<file path="config.mk">
export PLATFORM = asap7
export DESIGN_NAME = weight_row_fetcher_flat
export DESIGN_NICKNAME = d
export VERILOG_FILES = /design/src/rtl/weight_row_fetcher_pkg.sv /design/src/rtl/weight_row_fetcher_if.sv /design/src/rtl/weight_row_fetcher_out_stage.sv /design/src/rtl/weight_row_fetcher.sv /design/src/flat_wrapper.sv
export SDC_FILE = /design/constraint.sdc
export NUM_CORES = 1
export LEC_CHECK = 0
export ABC_CLOCK_PERIOD_IN_PS = 495
export BUFFER_PORTS_ARGS = -buffer_cell BUFx4_ASAP7_75t_R
export CELL_PAD_IN_SITES_DETAIL_PLACEMENT = 1
export CELL_PAD_IN_SITES_GLOBAL_PLACEMENT = 2
export CORE_MARGIN = 1.5
export CORE_UTILIZATION = 30
export CORNER = TC
export CTS_CLUSTER_SIZE = 24
export DETAILED_ROUTE_END_ITERATION = 12
export PLACE_DENSITY_LB_ADDON = 0.15
export SETUP_SLACK_MARGIN = 2.0
export SYNTH_ARGS = -nofsm -noshare
export SYNTH_HDL_FRONTEND = slang
export SYNTH_HIERARCHICAL = 1
export SYNTH_MINIMUM_KEEP_SIZE = 0
export SYNTH_SLANG_ARGS = --single-unit
</file>
<file path="constraint.sdc">
# times in ps, capacitances in fF
create_clock -name Clock -period 495 [get_ports Clock]
set_input_delay 49.5 -clock Clock [delete_from_list [all_inputs] [get_ports Clock]]
set_output_delay 49.5 -clock Clock [all_outputs]
set_load 5 [all_outputs]
</file>
<file path="src/rtl/weight_row_fetcher_pkg.sv">
// Shared constants and FSM state encoding for the synaptic weight memory path.
package cynapse_mem_pkg;

   localparam int DEF_WORD_WIDTH = 48;
   localparam int DEF_ADDR_WIDTH = 23;
   localparam int DEF_LEN_WIDTH  = 16;

   typedef enum logic [1:0] {
      ST_IDLE = 2'd0,
      ST_RUN  = 2'd1,
      ST_DONE = 2'd2
   } state_t;

endpackage

</file>
<file path="src/rtl/weight_row_fetcher_if.sv">
// Row-request, RAM read port and weight stream bundle; master is the fetcher side.
interface weight_row_fetcher_if import cynapse_mem_pkg::*; #(
   parameter int WORD_WIDTH = DEF_WORD_WIDTH,
   parameter int ADDR_WIDTH = DEF_ADDR_WIDTH,
   parameter int LEN_WIDTH  = DEF_LEN_WIDTH
);
   logic                  Start;
   logic [ADDR_WIDTH-1:0] RowBase;
   logic [LEN_WIDTH-1:0]  RowLength;
   logic                  Busy;
   logic                  Done;
   logic                  RamChipEnable;
   logic                  RamWriteEnable;
   logic [ADDR_WIDTH-1:0] RamAddress;
   logic [WORD_WIDTH-1:0] RamData;
   logic                  WeightValid;
   logic                  WeightReady;
   logic [WORD_WIDTH-1:0] WeightData;
   logic                  WeightLast;

   modport master (
      input  Start, RowBase, RowLength, RamData, WeightReady,
      output Busy, Done, RamChipEnable, RamWriteEnable, RamAddress,
      output WeightValid, WeightData, WeightLast
   );

   modport slave (
      output Start, RowBase, RowLength, RamData, WeightReady,
      input  Busy, Done, RamChipEnable, RamWriteEnable, RamAddress,
      input  WeightValid, WeightData, WeightLast
   );
endinterface

</file>
<file path="src/rtl/weight_row_fetcher_out_stage.sv">
// One-entry output register: captures the in-flight RAM word when the slot is free
// or being drained this cycle.
module weight_out_stage import cynapse_mem_pkg::*; #(
   parameter int WORD_WIDTH = DEF_WORD_WIDTH
) (
   input  logic                  i_clk,
   input  logic                  i_rst,
   input  logic                  i_inflight,
   input  logic [WORD_WIDTH-1:0] i_data,
   input  logic                  i_last,
   input  logic                  i_ready,
   output logic                  o_load,
   output logic                  o_valid,
   output logic [WORD_WIDTH-1:0] o_data,
   output logic                  o_last
);
   logic                  r_valid;
   logic                  r_last;
   logic [WORD_WIDTH-1:0] r_data;
   logic                  w_load;

   assign w_load  = i_inflight & (~r_valid | i_ready);
   assign o_load  = w_load;
   assign o_valid = r_valid;
   assign o_data  = r_data;
   assign o_last  = r_last;

   // Output slot: load wins over a plain handshake, which only empties the slot.
   always_ff @(posedge i_clk or posedge i_rst) begin
      if (i_rst) begin
         r_valid <= 1'b0;
         r_last  <= 1'b0;
         r_data  <= {WORD_WIDTH{1'b0}};
      end else if (w_load) begin
         r_valid <= 1'b1;
         r_last  <= i_last;
         r_data  <= i_data;
      end else if (r_valid && i_ready) begin
         r_valid <= 1'b0;
         r_last  <= 1'b0;
      end
   end
endmodule

</file>
<file path="src/rtl/weight_row_fetcher.sv">
// Reads a contiguous row from the weight RAM and streams it out with full
// backpressure, hiding the RAM's one-cycle read latency.
module weight_row_fetcher import cynapse_mem_pkg::*; #(
   parameter int WORD_WIDTH = DEF_WORD_WIDTH,
   parameter int ADDR_WIDTH = DEF_ADDR_WIDTH,
   parameter int LEN_WIDTH  = DEF_LEN_WIDTH
) (
   input logic                  Clock,
   input logic                  Reset,
   weight_row_fetcher_if.master bus
);
   state_t                r_state;
   logic [ADDR_WIDTH-1:0] r_addr;
   logic [LEN_WIDTH-1:0]  r_issue_left;
   logic [LEN_WIDTH-1:0]  r_deliver_left;
   logic                  r_inflight;
   logic                  w_load;
   logic                  w_issue;
   logic                  w_load_last;
   logic                  w_last_hs;

   // A new read may only be issued when the RAM output register is free or is being captured now.
   assign w_issue     = (r_state == ST_RUN) && (r_issue_left != LEN_WIDTH'(0)) &&
                        (!r_inflight || w_load);
   assign w_load_last = (r_deliver_left == LEN_WIDTH'(1));
   assign w_last_hs   = bus.WeightValid & bus.WeightReady & bus.WeightLast;

   assign bus.Busy           = (r_state != ST_IDLE);
   assign bus.Done           = (r_state == ST_DONE);
   assign bus.RamChipEnable  = w_issue;
   assign bus.RamWriteEnable = 1'b0;
   assign bus.RamAddress     = r_addr;

   weight_out_stage #(.WORD_WIDTH(WORD_WIDTH)) u_out (
      .i_clk      (Clock),
      .i_rst      (Reset),
      .i_inflight (r_inflight),
      .i_data     (bus.RamData),
      .i_last     (w_load_last),
      .i_ready    (bus.WeightReady),
      .o_load     (w_load),
      .o_valid    (bus.WeightValid),
      .o_data     (bus.WeightData),
      .o_last     (bus.WeightLast)
   );

   // Row FSM with issue/delivery counters and the in-flight tracker.
   always_ff @(posedge Clock or posedge Reset) begin
      if (Reset) begin
         r_state        <= ST_IDLE;
         r_addr         <= {ADDR_WIDTH{1'b0}};
         r_issue_left   <= {LEN_WIDTH{1'b0}};
         r_deliver_left <= {LEN_WIDTH{1'b0}};
         r_inflight     <= 1'b0;
      end else begin
         case (r_state)
            ST_IDLE: begin
               r_inflight <= 1'b0;
               if (bus.Start) begin
                  r_addr         <= bus.RowBase;
                  r_issue_left   <= bus.RowLength;
                  r_deliver_left <= bus.RowLength;
                  r_state        <= (bus.RowLength != LEN_WIDTH'(0)) ? ST_RUN : ST_DONE;
               end
            end
            ST_RUN: begin
               if (w_issue) begin
                  r_addr       <= r_addr + ADDR_WIDTH'(1);
                  r_issue_left <= r_issue_left - LEN_WIDTH'(1);
               end
               if (w_load) begin
                  r_deliver_left <= r_deliver_left - LEN_WIDTH'(1);
               end
               r_inflight <= w_issue | (r_inflight & ~w_load);
               if (w_last_hs) begin
                  r_state <= ST_DONE;
               end
            end
            ST_DONE: begin
               r_inflight <= 1'b0;
               r_state    <= ST_IDLE;
            end
            default: begin
               r_inflight <= 1'b0;
               r_state    <= ST_IDLE;
            end
         endcase
      end
   end
endmodule
</file>
<file path="src/flat_wrapper.sv">
// flat-port wrapper written by rule: the top's interface ports become plain ports
module weight_row_fetcher_flat import cynapse_mem_pkg::*;
#(
   parameter int WORD_WIDTH = DEF_WORD_WIDTH,
   parameter int ADDR_WIDTH = DEF_ADDR_WIDTH,
   parameter int LEN_WIDTH  = DEF_LEN_WIDTH
)
  (Clock, Reset, bus_Start, bus_RowBase, bus_RowLength, bus_RamData, bus_WeightReady, bus_Busy, bus_Done, bus_RamChipEnable, bus_RamWriteEnable, bus_RamAddress, bus_WeightValid, bus_WeightData, bus_WeightLast);
  weight_row_fetcher_if #(.WORD_WIDTH(WORD_WIDTH), .ADDR_WIDTH(ADDR_WIDTH), .LEN_WIDTH(LEN_WIDTH)) bus_i ();
  input logic Clock;
  input logic Reset;
  input wire logic [$bits(bus_i.Start)-1:0] bus_Start;
  input wire logic [$bits(bus_i.RowBase)-1:0] bus_RowBase;
  input wire logic [$bits(bus_i.RowLength)-1:0] bus_RowLength;
  input wire logic [$bits(bus_i.RamData)-1:0] bus_RamData;
  input wire logic [$bits(bus_i.WeightReady)-1:0] bus_WeightReady;
  output wire logic [$bits(bus_i.Busy)-1:0] bus_Busy;
  output wire logic [$bits(bus_i.Done)-1:0] bus_Done;
  output wire logic [$bits(bus_i.RamChipEnable)-1:0] bus_RamChipEnable;
  output wire logic [$bits(bus_i.RamWriteEnable)-1:0] bus_RamWriteEnable;
  output wire logic [$bits(bus_i.RamAddress)-1:0] bus_RamAddress;
  output wire logic [$bits(bus_i.WeightValid)-1:0] bus_WeightValid;
  output wire logic [$bits(bus_i.WeightData)-1:0] bus_WeightData;
  output wire logic [$bits(bus_i.WeightLast)-1:0] bus_WeightLast;
  assign bus_i.Start = bus_Start;
  assign bus_i.RowBase = bus_RowBase;
  assign bus_i.RowLength = bus_RowLength;
  assign bus_i.RamData = bus_RamData;
  assign bus_i.WeightReady = bus_WeightReady;
  assign bus_Busy = bus_i.Busy;
  assign bus_Done = bus_i.Done;
  assign bus_RamChipEnable = bus_i.RamChipEnable;
  assign bus_RamWriteEnable = bus_i.RamWriteEnable;
  assign bus_RamAddress = bus_i.RamAddress;
  assign bus_WeightValid = bus_i.WeightValid;
  assign bus_WeightData = bus_i.WeightData;
  assign bus_WeightLast = bus_i.WeightLast;
  weight_row_fetcher #(.WORD_WIDTH(WORD_WIDTH), .ADDR_WIDTH(ADDR_WIDTH), .LEN_WIDTH(LEN_WIDTH)) u_core (.Clock(Clock), .Reset(Reset), .bus(bus_i));
endmodule
</file>
==> results, run 1 <==
- The area inside the core boundary is around 290 um2.
- Tracing the worst setup path back leads to its startpoint at u_core/r_inflight.
- The worst hold path begins at bus_RowBase[15].
- The width of the die is ~20 um.
- The class of the most critical hold timing path is input pin to flop.
- The max-cap check violation count is 0.
- STA classifies the critical path startpoint as a flop.
- The clock root buffer is BUFx4_ASAP7_75t_R.
- Setup repair after global routing left no endpoint under its margin.
- The run finished with clean final reports.
- In this run the power density over the cells is ~6000 nW/um2.
- After synthesis, flip-flops and latches occupy 45.9% of the total area.
- The H-tree was split into 3 levels.
- The via count of the first global-routing pass is 6765.
- The worst register-to-register path ends at u_core/r_deliver_left[2].
- In this run, CTS created clock tree buffers numbering 9.
- The total inserted antenna cells is 0.
- The area fraction of the dominant cell type after synthesis is between 40% and 50%.
- The sum of buffers and inverters on the critical path is 3.
- The path depth of the worst reg2reg path is 8.
- The final critical path time including I/O delays and setup is a little under 400 ps.
- The total grt overflow is 0.
- The maximum cell stage delay along the critical path is between 70 and 80 ps.
- The signal arrival time at the worst endpoint is ~440 ps.
- The critical path in this run is classified as flop to flop.
- Global routing used 7.06% of the available tracks across all layers.
- The number of buffers between clock root and the deepest sink is 2.
- The post-layout instance count excluding filler cells is between 1000 and 1500.
- The highest fanout seen on the critical path is between 50 and 60.
- The fraction of registers with async set/reset is between 90% and 100%.
- The remaining antenna violation count after routing is 0.
- STA classifies the critical path endpoint as a flop.
- The filler cell count in the final layout is around 1800.
- Once layout is complete, the utilization of the core stands at 39.3%.
- The first-iteration detailed-routing DRC count is around 180.
- Routability-driven placement finished with a final weighted congestion of approximately 0.54.
- After detailed routing, the average wire length per cell comes to 2.34 um.
- The number of setup violations in the final report is 0.
- The largest net degree at the start of global routing is 62.
- The post-route M2 wirelength is ~1 mm.
- The number of detailed-route iterations in the first pass is 4.
- The wire length of the first global-routing pass is 3.73 mm.
- During placement, the flow inserted port buffers numbering 166.
- Clock latency on the worst-skew pair, taken at its later pin, is approximately 70 ps.
- TritonCTS built the clock tree.
- The upper clock frequency limit is approximately 2600 MHz.
- The clock sink count is between 100 and 150.
- The terminating pin of the worst hold path is u_core/bus.RamAddress[15].
- The most repeated cell in the gate-level netlist after synthesis is INVx1_ASAP7_75t_R.
- Yosys attributes the largest share of cell area to DFFASRHQNx1_ASAP7_75t_R (46%), OA21x2_ASAP7_75t_R (9.3%), AO21x1_ASAP7_75t_R (5.5%), INVx1_ASAP7_75t_R (5.4%), OR2x2_ASAP7_75t_R (5.1%).
- The setup slack of the worst register-to-register path is 109 ps.
- The unique cell type count in the Yosys netlist is 29.
- The startpoint of the lowest-slack register-to-register path is u_core/r_inflight.
- The final layout contains roughly 1000 nets.
- Among all flip-flop cells after synthesis, the most frequent one is DFFASRHQNx1_ASAP7_75t_R.
- The worst hold slack after final layout is around 4.9 ps.
- In this design, the largest share of critical-path delay is due to compound AO/OA/AOI/OAI gates.
- Once layout is done, the placed cells without fillers occupy ~110 um2.
- The number of warnings printed during yosys synthesis is 34.
- After detailed routing, the total wire length is between 2 and 2.5 mm.
- The post-route DRC violation count is 0.
- The worst-case IR drop observed on VDD is ~1.1 mV.
- roughly 170 I/O pins were placed.
- The cell taking the most area after synthesis is DFFASRHQNx1_ASAP7_75t_R.
- The worst hold path passes through 3 cells.
- The fraction of layout cells with a size suffix above 1 is between 30% and 40%.
- Each instance of the synthesized netlist takes up on average between 0.1 and 0.15 um2.
- The number of max-slew violations in the final report is 0.
- Counting tap cells, the placed design contains a total of slightly above 1000 instances.
- For the final database, setup skew stands at between 7 and 8 ps.
- Dividing the final minimum period by the clock period gives approximately 80%.
- Relative to the synthesized area, the layout overhead comes to 28.8%.
- The signal on the critical path passes through INVx1, OAI21x1, INVx2, BUFx3, AO31x2, OA21x2, OA211x2, AO21x1.
- The initial utilization of the core area, before any placement, comes to a little under a third.
- The total area of sequential cells is ~41 um2.
- The area of the mapped netlist is a little under 90 um2.
- In the detailed route, the total length drawn on M4 is roughly 180 um.
- Measured along the y axis, the die boundary spans roughly 20 um.
- The area of combinational cells with multiple inputs is roughly 40 um2.
- After detailed placement, the total cell area comes to 112 um2.
- The sum of negative setup slack is 0 ps.
- At the pin with the least slew margin, the transition time is roughly 170 ps.
- The via count normalized by instance count is about 6.8.
- Clock-pin slew was measured on the worst setup and hold paths at 36 ps.
- The wire-length estimate of the detail-placed layout is ~1.8 mm.
- After technology mapping, the gate count stands at approximately 650.
- The master of the slowest instance on the critical path is AO31x2_ASAP7_75t_R.
- The post-cts repair resize count is 0.
- The commonest cells after synthesis are INVx1_ASAP7_75t_R (110), DFFASRHQNx1_ASAP7_75t_R (108), OA21x2_ASAP7_75t_R (81).
- The synthesized design contains roughly 110 register bits.
- Detailed routing placed a total of 1.13 mm of wire on M3.
- The floorplan has 63 rows.
- The worst slew margin relative to its limit is ~46%.
- The number of hold violations in the final report was 0.
- The leakage component of the power is roughly 90 nW.
- The detailed router placed ~7000 vias in this run.
- The area enclosed by the die boundary is 410 um2.
- The required time of the critical path is ~550 ps.
[cells in the final DEF (no fill, tap or decap), types with 6 or more instances in the layout]
cell type | synthesis | final
AND2x2_ASAP7_75t_R | 12 | 12
AND3x1_ASAP7_75t_R | 18 | 18
AND4x1_ASAP7_75t_R | 10 | 10
AO21x1_ASAP7_75t_R | 56 | 56
AO22x1_ASAP7_75t_R | 10 | 10
AO32x1_ASAP7_75t_R | 7 | 7
AOI21x1_ASAP7_75t_R | 12 | 12
AOI22x1_ASAP7_75t_R | 25 | 25
BUFx2_ASAP7_75t_R | 35 | 6
BUFx3_ASAP7_75t_R | 1 | 6
BUFx4_ASAP7_75t_R | 0 | 175
DFFASRHQNx1_ASAP7_75t_R | 108 | 108
INVx1_ASAP7_75t_R | 110 | 107
NAND2x1_ASAP7_75t_R | 9 | 9
NOR2x1_ASAP7_75t_R | 9 | 9
OA21x2_ASAP7_75t_R | 81 | 81
OAI21x1_ASAP7_75t_R | 33 | 33
OAI22x1_ASAP7_75t_R | 9 | 9
OR2x2_ASAP7_75t_R | 52 | 52
OR3x1_ASAP7_75t_R | 19 | 19
OR4x1_ASAP7_75t_R | 7 | 7
OR5x1_ASAP7_75t_R | 7 | 7
TIEHIx1_ASAP7_75t_R | 2 | 108
[logic make-up (layout without fill, tap and decap cells)]
| family | count (synthesis) | count (layout) | synth area share (%) |
|---|---|---|---|
| flip-flops | 108 | 108 | 45.9 |
| AO/OA/AOI/OAI | 240 | 240 | 29.8 |
| buffers and inverters | 149 | 306 | 8.85 |
| other | 3 | 109 | 0.147 |
| AND/OR/NAND/NOR | 149 | 149 | 15.3 |
[worst register-to-register path, stage delays in order (launching register included)]
cell and delay [ps]:
DFFASRHQNx1_ASAP7_75t_R 70, INVx1_ASAP7_75t_R 24, OAI21x1_ASAP7_75t_R 20, INVx2_ASAP7_75t_R 13
BUFx3_ASAP7_75t_R 65, AO31x2_ASAP7_75t_R 81, OA21x2_ASAP7_75t_R 53, OA211x2_ASAP7_75t_R 29
AO21x1_ASAP7_75t_R 16
[through the flow]
step                power (W)  worst slack, ps
detailed placement   0.000544              113
global placement     0.000541              123
CTS                  0.000683              105
finish               0.000678              109
global route         0.000704             97.3
floorplan            0.000467              136
[flip-flops by register name, indices dropped and copies added (netlist names)]
signal / flops
u_core/u_out/o_last: 1
u_core/r_inflight: 1
u_core/r_issue_left: 16
u_core/u_out/o_data: 48
u_core/bus.RamAddress: 23
u_core/r_state: 2
u_core/u_out/o_valid: 1
u_core/r_deliver_left: 16
[power breakdown]
group,switching [W],internal [W],leakage (nW)
registers,0.0000421,0.000266,19.5
logic,0.000117,0.000111,68.2
clock network,0.0000981,0.0000438,2.00
total,0.000258,0.000420,89.7
[worst max-delay path by stage]
stage | slack [ps] | endpoint | cells past startpoint
floorplan | 136 | u_core/r_issue_left[15] | 10
global placement | 123 | u_core/r_deliver_left[2] | 8
detailed placement | 113 | u_core/r_deliver_left[2] | 8
CTS | 105 | u_core/r_deliver_left[2] | 8
global route | 97 | u_core/r_deliver_left[2] | 8
finish | 109 | u_core/r_deliver_left[2] | 8
[area by class of cell]
type | count | area share [%]
clock buffers | 10 | 0.864
clock inverters | 6 | 0.953
inverters | 110 | 4.23
multi-input cells | 389 | 35.0
flip-flops and latches | 108 | 35.7
well taps | 126 | 3.20
tie cells | 109 | 4.15
repair buffers | 180 | 15.9
[layer usage]
layer / up-vias / track usage [%] / part of all wire (%)
M1: 2619 / - / -
M2: 3975 / 17.1 / 42
M3: 349 / 13.6 / 46
M4: 91 / 1.78 / 7.3
M5: 0 / 2.05 / 4.0
M6: 0 / 0 / 0
M7: - / 0 / 0
[repair_timing]
action / 4_1_cts / 5_1_grt
setup buffers: 0 / 0
hold buffers: 0 / 5
endpoints found under the hold margin: 0 / 5
Power figures use the tool's default switching activity.
==> run 2, diff against run 1 <==
--- a/config.mk
+++ b/config.mk
@@ -5,7 +5,8 @@
 export SDC_FILE = /design/constraint.sdc
 export NUM_CORES = 1
 export LEC_CHECK = 0
-export ABC_CLOCK_PERIOD_IN_PS = 495
+export ABC_AREA = 1
+export ABC_CLOCK_PERIOD_IN_PS = 375
 export BUFFER_PORTS_ARGS = -buffer_cell BUFx4_ASAP7_75t_R
 export CELL_PAD_IN_SITES_DETAIL_PLACEMENT = 1
 export CELL_PAD_IN_SITES_GLOBAL_PLACEMENT = 2
==> constraint.sdc (replaced) <==
# times in ps, capacitances in fF
create_clock -name Clock -period 375 [get_ports Clock]
set_input_delay 37.5 -clock Clock [delete_from_list [all_inputs] [get_ports Clock]]
set_output_delay 37.5 -clock Clock [all_outputs]
set_load 5 [all_outputs]
==> run 2 against run 1 <==
Flip-flop and latch count stayed put. Total power is 55% higher. Via count is 16% higher. Synthesized cell count is 26% higher. Combinational power is 96% higher. Die area is 14% higher. Critical path depth is 1 higher. Register-to-register slack worse by 83 ps. Clock skew is 1.2 ps lower. Critical endpoint is now bus_RamChipEnable. Largest cell class is now multi-input combinational cells.
==> results, run 2 <==
- The flow ran to the end, and the final reports show no timing, DRC or antenna violations.
- The number of buffers between clock root and the deepest sink is 2.
- In the routed layout, each cell is associated on average with a via count of roughly 6.2.
- The routed wire length per instance is 2.14 um.
- The mean instance size in the synthesized netlist is 0.128 um2.
- Cell internal power was estimated by the tool at a little over 0.0006 W.
- The cell area that synthesis handed to floorplanning was ~100 um2.
- The fraction of layout cells with a size suffix above 1 is between 30% and 40%.
- The proportion of power drawn by flip-flops and latches is about two fifths.
- The number of warnings printed during yosys synthesis is 34.
- Counting every instance in the synthesized netlist gives 817.
- For the final database, setup skew stands at approximately 6.7 ps.
- Among all flip-flop cells after synthesis, the most frequent one is DFFASRHQNx1_ASAP7_75t_R.
- The floorplan step set the die width to around 22 um.
- The clock reaches the later pin of the worst-skew pair after 71 ps.
- The total wirelength of the detailed-routed design is 2.83 mm.
- The worst setup path is launched from a flop.
- The cell area after placement is roughly 130 um2.
- The net load switching power is 0.000435 W.
- The floorplan step defined a core boundary enclosing around 340 um2.
- The max-cap check violation count is 0.
- Clock tree synthesis selected as its root buffer the cell BUFx4_ASAP7_75t_R.
- After synthesis, the cell types taking the most area are DFFASRHQNx1_ASAP7_75t_R (39%), OAI21x1_ASAP7_75t_R (16%), INVx1_ASAP7_75t_R (7.2%), NOR2x1_ASAP7_75t_R (6.8%), NAND2x1_ASAP7_75t_R (6.0%).
- The total grt overflow is 0.
- After floorplanning, the core was divided into 68 placement rows.
- The summed area of non-filler cells in the final layout is 138 um2.
- Entering global routing, the biggest net connects between 50 and 60 pins.
- The biggest area contributor in the post-synthesis netlist is DFFASRHQNx1_ASAP7_75t_R.
- The number of setup violations in the final report is 0.
- The worst path meets setup with around 24 ps of slack.
- The worst slew margin relative to its limit is 22.5%.
- Of all flip-flops after synthesis, the portion carrying an async set or reset was between 90% and 100%.
- For the final routed database, the setup TNS stands at 0 ps.
- For this design the ratio of total power to cell area is 7600 nW/um2.
- The worst slack at placement is approximately 40 ps.
- Global routing used just over 7% of the available tracks.
- The I/O pin total is approximately 170.
- The H-tree was split into 3 levels.
- At the end of routability-driven placement, the weighted congestion stood at ~0.54.
- The first-iteration detailed-routing DRC count is 108.
- The via count of the first global-routing pass is approximately 7700.
- The type of element capturing the critical path is a primary output.
- The part of the Yosys area used for sequential elements is between 30% and 40%.
- The clock sink count is roughly 110.
- Once detailed placement completed, the half-perimeter wirelength came to between 2 and 2.5 mm.
- The area fraction of the dominant cell type after synthesis is 39.3%.
- The area enclosed by the die boundary is 468 um2.
- Setup repair after global routing left no endpoint under its margin.
- The repair_antennas step left the layout with diodes totalling 0.
- Counting the buffers created by CTS gives 9.
- Subtracting the final worst setup slack from the clock period gives approximately 350 ps.
- The commonest cells after synthesis are INVx1_ASAP7_75t_R (172), OAI21x1_ASAP7_75t_R (144), DFFASRHQNx1_ASAP7_75t_R (108).
- The number of detailed-route iterations in the first pass is 2.
- Leaving out fill and tap cells, the most frequent cells in the layout are BUFx4_ASAP7_75t_R (175), INVx1_ASAP7_75t_R (167), OAI21x1_ASAP7_75t_R (144).
- The number of different library cells used by synthesis comes to 30.
- The number of hold violations in the final report is 0.
- The switching share of total power is around two fifths.
- The maximum ir drop on the vdd rail is about 1.8 mV.
- The wire length of the first global-routing pass is approximately 4.3 mm.
- Once the floorplan was initialized, standard cells occupied a little under a third of the core.
- For the pin with the worst max-slew slack, the measured transition is 248 ps.
- The number of max-slew violations in the final report is 0.
- The worst hold path belongs to the class input pin to flop.
- Data on the critical path is required at its endpoint by about 340 ps.
- The class of the most critical setup path is flop to primary output.
- The vertical extent of the die is ~22 um.
- The clock slew seen by the registers of the worst setup and hold paths is ~34 ps.
- Dividing the final minimum period by the clock period gives ~94%.
- The growth of design area from synthesis to finish is 32.3%.
- Static timing analysis puts the maximum clock frequency at between 2000 and 3000 MHz.
- The signal arrival time at the worst endpoint is between 300 and 400 ps.
- The post-layout net count is around 1300.
- For this run, design rule violations remaining after detail routing come to 0.
- The via total after detailed routing is ~8100.
- The count of input and output buffers is 166.
- The library cell used most frequently in the layout, excluding fill and tap cells, is BUFx4_ASAP7_75t_R.
- The share of power burned in the clock network is 18.2%.
- The most repeated cell in the gate-level netlist after synthesis is INVx1_ASAP7_75t_R.
- The remaining antenna violation count after routing is 0.
- The post-synthesis register bit count is approximately 110.
- TritonCTS built the clock tree.
- The highest fanout seen on the critical path is 14.
- The combinational cell fraction of total power is between 40% and 50%.
- The number of flip-flops under the largest register name is 48.
- For this design the static power due to leakage is around 110 nW.
## run 2: changes by cell type after synthesis, moves of 12 or more
cell / delta
INVx1_ASAP7_75t_R: +62
AOI21x1_ASAP7_75t_R: +41
OR2x2_ASAP7_75t_R: -48
NAND2x1_ASAP7_75t_R: +62
OR3x1_ASAP7_75t_R: -12
AOI22x1_ASAP7_75t_R: -19
AO21x1_ASAP7_75t_R: -17
NAND3x1_ASAP7_75t_R: +16
OAI21x1_ASAP7_75t_R: +111
OA21x2_ASAP7_75t_R: -68
NOR2x1_ASAP7_75t_R: +72
## run 2: what timing repair did
item / in CTS / in global routing
cloned: 0 / 0
setup buffers: 7 / 1
hold endpoints to repair: 61 / 23
endpoints found under the setup margin: 1 / 1
resized for setup: 2 / 2
pin swaps: 1 / 2
hold buffers: 74 / 23
## run 2: power by group through the flow
stage	clock network (W)	logic, W	registers, W
final	0.000191	0.000447	0.000410
after global routing	0.000208	0.000472	0.000415
after CTS	0.000199	0.000447	0.000411
after detailed placement	0	0.000422	0.000425
after global placement	0	0.000421	0.000425
after floorplan	0	0.000325	0.000415
## run 2: cells by family after synthesis
kind of cell           Yosys count  share of synthesized area [%]
AO/OA/AOI/OAI                  263                           28.5
AND/OR/NAND/NOR                224                           20.5
buffers and inverters          214                           10.8
flip-flops                     108                           39.3
XOR/XNOR                         5                          0.769
other                            3                          0.126
## run 2: final timing paths
kind                                     startpoint                   endpoint  slack (ps)  depth (start not counted)
min in group asynchronous                     Reset    u_core/r_issue_left[15]          18                          3
max in group asynchronous                     Reset   u_core/bus.RamAddress[7]         264                          4
min reg2reg                u_core/r_deliver_left[9]   u_core/r_deliver_left[9]          55                          1
min                                 bus_RamData[33]    u_core/u_out/o_data[33]           5                          4
max reg2reg                       u_core/r_state[1]  u_core/bus.RamAddress[14]          27                          7
max                               u_core/r_inflight          bus_RamChipEnable          24                          9
## run 2: per-layer routing
layer	vias to the layer above	GRT usage [%]	routed length [um]
M5	0	1.77	87
M4	87	2.21	188
M2	4578	17.2	1220
M3	289	14.3	1330
M6	0	0	0
M7	-	0	0
M1	3188	-	-
## run 2: per-stage QoR
step / hold WS, ps / power (W) / instances / utilization, %
final: 5.38 / 0.00105 / 1323 / 40.4
after global placement: 57.1 / 0.000845 / 1202 / 37.5
after global routing: -0.0814 / 0.00109 / 1323 / 40.4
after CTS: 0.0350 / 0.00106 / 1299 / 39.9
after detailed placement: 57.3 / 0.000847 / 1202 / 37.5
after floorplan: 41.8 / 0.000740 / 923 / -
## run 2: area by class of cell
| type | count | area, um2 |
|---|---|---|
| fillers | 2205 | 203 |
| tie cells | 109 | 4.77 |
| multi-input cells | 492 | 51.9 |
| repair buffers | 287 | 26.5 |
| clock buffers | 11 | 1.17 |
| clock inverters | 5 | 0.933 |
| flip-flops and latches | 108 | 40.9 |
| inverters | 175 | 7.77 |
| well taps | 136 | 3.97 |
## run 2: critical path, stage by stage, from the launching register on
cell	delay [ps]
DFFASRHQNx1_ASAP7_75t_R	70
INVx2_ASAP7_75t_R	18
INVx2_ASAP7_75t_R	11
AOI21x1_ASAP7_75t_R	17
NOR2x1_ASAP7_75t_R	17
NOR2x1_ASAP7_75t_R	16
OAI21x1_ASAP7_75t_R	17
BUFx6f_ASAP7_75t_R	30
INVx1_ASAP7_75t_R	13
BUFx4_ASAP7_75t_R	31
==> run 3, diff against run 2 <==
--- a/config.mk
+++ b/config.mk
@@ -8,10 +8,11 @@
 export ABC_AREA = 1
 export ABC_CLOCK_PERIOD_IN_PS = 375
 export BUFFER_PORTS_ARGS = -buffer_cell BUFx4_ASAP7_75t_R
+export CAP_MARGIN = 15
 export CELL_PAD_IN_SITES_DETAIL_PLACEMENT = 1
 export CELL_PAD_IN_SITES_GLOBAL_PLACEMENT = 2
 export CORE_MARGIN = 1.5
-export CORE_UTILIZATION = 30
+export CORE_UTILIZATION = 36
 export CORNER = TC
 export CTS_CLUSTER_SIZE = 24
 export DETAILED_ROUTE_END_ITERATION = 12
==> run 3 against run 2 <==
Design area fell by 0.52%. Clock skew is 0.53 ps higher. Utilization rose by 7.9 points. Via count fell by 1.4%. Critical endpoint unchanged. Register-to-register slack gained 14 ps. Final cell count shrank 1.3%. Largest cell class unchanged. Highest routed layer unchanged. Total power is 0.13% lower. Combinational power about the same. Critical path type unchanged.
==> results, run 3 (same netlist as run 2, synthesis figures left out) <==
- The flow ran to the end, and the final reports show no timing, DRC or antenna violations.
- The worst slew margin relative to its limit is approximately 24%.
- The largest net degree at the start of global routing is 53.
- The category of cells accounting for the largest share of critical-path delay is buffers and inverters.
- The depth of the worst hold-timing path is 4.
- The clock sink count is approximately 110.
- The routed wire length per instance is just over 2 um.
- After floorplanning, the core was sized to cover around 280 um2.
- The I/O pin total is roughly 170.
- The cell area after placement is 127 um2.
- Leaving out fill and tap cells, the most frequent cell in the layout is BUFx4_ASAP7_75t_R.
- Dividing total power by cell area gives a power density of between 7000 and 8000 nW/um2.
- The library cells used most frequently in the layout, excluding fill and tap cells, are BUFx4_ASAP7_75t_R (175), INVx1_ASAP7_75t_R (167), OAI21x1_ASAP7_75t_R (144).
- Setup repair after global routing left no endpoint under its margin.
- The startpoint of the lowest-slack register-to-register path is u_core/bus.RamAddress[0].
- For this run, the share of the core covered by cells in the final layout is 48.3%.
- The required time of the critical path is 338 ps.
- For this design, the slowest cell found on the critical path is DFFASRHQNx1_ASAP7_75t_R.
- The first-iteration detailed-routing DRC count is between 100 and 150.
- The endpoint identified for the worst register-to-register timing path is u_core/bus.RamAddress[13].
- The floorplan step set the die height to between 20 and 25 um.
- The number of hold violations in the final report is 0.
- The maximum ir drop on the vdd rail is about 2.1 mV.
- The register with the most flip-flops in the layout has 48 of them.
- The type of element capturing the critical path is a primary output.
- Summed over all nets, wire length on M4 after detailed routing comes to roughly 150 um.
- The post-route clock skew is a little over 7 ps.
- Across every metal layer, demand over resource in global routing totals about 8%.
- The die covers 401 um2.
- At the pin with the least slew margin, the transition time is 243 ps.
- The total wirelength of the detailed-routed design is approximately 2.6 mm.
- The path depth of the worst reg2reg path is 8.
- The analysis attributes to cell leakage a power of 106 nW.
- The floorplan step set the die width to between 20 and 25 um.
- The class of the most critical setup path is flop to primary output.
- The clock passes through at most 2 buffers.
- The via total after detailed routing is around 8000.
- The post-layout net count is between 1000 and 1500.
- The upper clock frequency limit is around 2800 MHz.
- At the later pin of the worst-skew pair, clock insertion delay measures between 70 and 80 ps.
- The number of H-tree levels is 3.
- Routability-driven placement finished with a final weighted congestion of ~0.53.
- Once detail routing completed, the nets flagged for antenna violations numbered 0.
- CTS placed an instance of BUFx4_ASAP7_75t_R at the clock tree root.
- For this configuration, the core starts out at a cell density of between 30% and 40%.
- The first global-routing pass estimated approximately 4.2 mm of wire.
- The clock buffer count from CTS is 9.
- The fraction of layout cells with a size suffix above 1 is 29.8%.
- For hold timing, the worst endpoint is u_core/u_out/o_data[27].
- For the final routed database, the setup TNS stands at 0 ps.
- The number of setup violations in the final report is 0.
- Wire segments on M3 add up to 1.23 mm in the final route.
- The final worst-path cycle share is between 90% and 100%.
- The highest fanout seen on the critical path is 14.
- Traced cell by cell, the critical path runs through INVx2, INVx2, AOI21x1, NOR2x1, NOR2x1, OAI21x1, BUFx6f, INVx1, BUFx4.
- The total inserted antenna cells is 0.
- The number of rows in the core area is a little over 60.
- For this run, design rule violations remaining after detail routing come to 0.
- The startpoint type of the worst setup path is a flop.
- The number of detailed-route iterations in the first pass is 2.
- The total half-perimeter wirelength after legalization and detailed placement is 1.90 mm.
- Data on the critical path arrives at its endpoint at between 300 and 400 ps.
- For this block, wires on M2 add up to roughly 1.2 mm.
- After clock tree synthesis, the clock-pin slew on the worst setup and hold paths is 33 ps.
- Relative to the synthesized area, the layout overhead comes to 31.6%.
- The count of buffers added on input and output ports is around 170.
- The via count of the first global-routing pass was around 7700.
- The number of max-slew violations in the final report was 0.
- The largest single stage delay on the critical path is between 70 and 80 ps.
- The final critical path time including I/O delays and setup is 353 ps.
- The max-cap check violation count is 0.
- After routing the design area is 137 um2.
- For flop-to-flop paths, the worst setup slack is ~41 ps.
- Using the TritonRoute via totals, the vias-per-cell ratio works out to around 6.1.
- The critical path contains buffers and inverters numbering 5 combined.
- The CTS tree is built.
- The total grt overflow is 0.
- The class of the most critical hold timing path is input pin to flop.
- The origin of the worst min-delay path is bus_RamData[27].
==> run 3: timing repair <==
item | 4_1_cts | 5_1_grt
pin swaps | 2 | 1
endpoints found under the hold margin | 61 | 9
endpoints found under the setup margin | 1 | 1
hold buffers | 83 | 9
gates resized for setup | 2 | 2
setup buffers | 9 | 1
==> run 3: worst max path at each step <==
| stage | startpoint | endpoint | slack (ps) | depth (start not counted) |
|---|---|---|---|---|
| global placement | u_core/r_inflight | u_core/bus.RamAddress[7] | 38 | 10 |
| finish | u_core/r_inflight | bus_RamChipEnable | 22 | 9 |
| CTS | u_core/r_inflight | bus_RamChipEnable | 5 | 9 |
| global route | u_core/r_inflight | bus_RamChipEnable | 6 | 9 |
| floorplan | u_core/r_inflight | u_core/bus.RamAddress[2] | 51 | 11 |
| detailed placement | u_core/r_inflight | u_core/r_issue_left[8] | 32 | 10 |
==> run 3: worst reg2reg max path, delay by kind of cell, from the launching register on <==
family                 cells  stage delay [ps]
flip-flops                 1               83
AND/OR/NAND/NOR            4              152
AO/OA/AOI/OAI              3               50
buffers and inverters      1               30
==> run 3: where the power goes <==
part | leakage (nW) | internal [W] | total (W) | switching [W]
registers | 19.0 | 0.000355 | 0.000410 | 0.0000549
logic | 84.9 | 0.000195 | 0.000447 | 0.000252
clock network | 2.02 | 0.0000583 | 0.000190 | 0.000132
==> run 3: routing by layer <==
| layer | track usage, % | up-vias | part of all wire, % |
|---|---|---|---|
| M1 | - | 3178 | - |
| M2 | 19.7 | 4476 | 44 |
| M3 | 15.4 | 287 | 46 |
| M4 | 1.87 | 88 | 5.5 |
| M5 | 2.32 | 0 | 3.8 |
| M6 | 0 | 0 | 0 |
| M7 | 0 | - | 0 |
==> run 3: through the flow <==
stage	std cells	total power (W)	setup WS [ps]	hold WS [ps]
5_1_grt	1306	0.00109	5.57	0.450
3_5_place_dp	1188	0.000844	32.4	57.5
3_3_place_gp	1188	0.000841	37.9	57.6
6_report	1306	0.00105	22.3	5.04
4_1_cts	1296	0.00105	4.82	0.351
2_1_floorplan	923	0.000740	50.9	41.8
==> run 3: area by class of cell <==
type	instances	area, um2
inverters	175	7.77
clock inverters	6	1.11
multi-input cells	492	51.9
clock buffers	10	0.991
fillers	2012	147
flip-flops and latches	108	40.9
repair buffers	282	26.1
well taps	124	3.62
tie cells	109	4.77
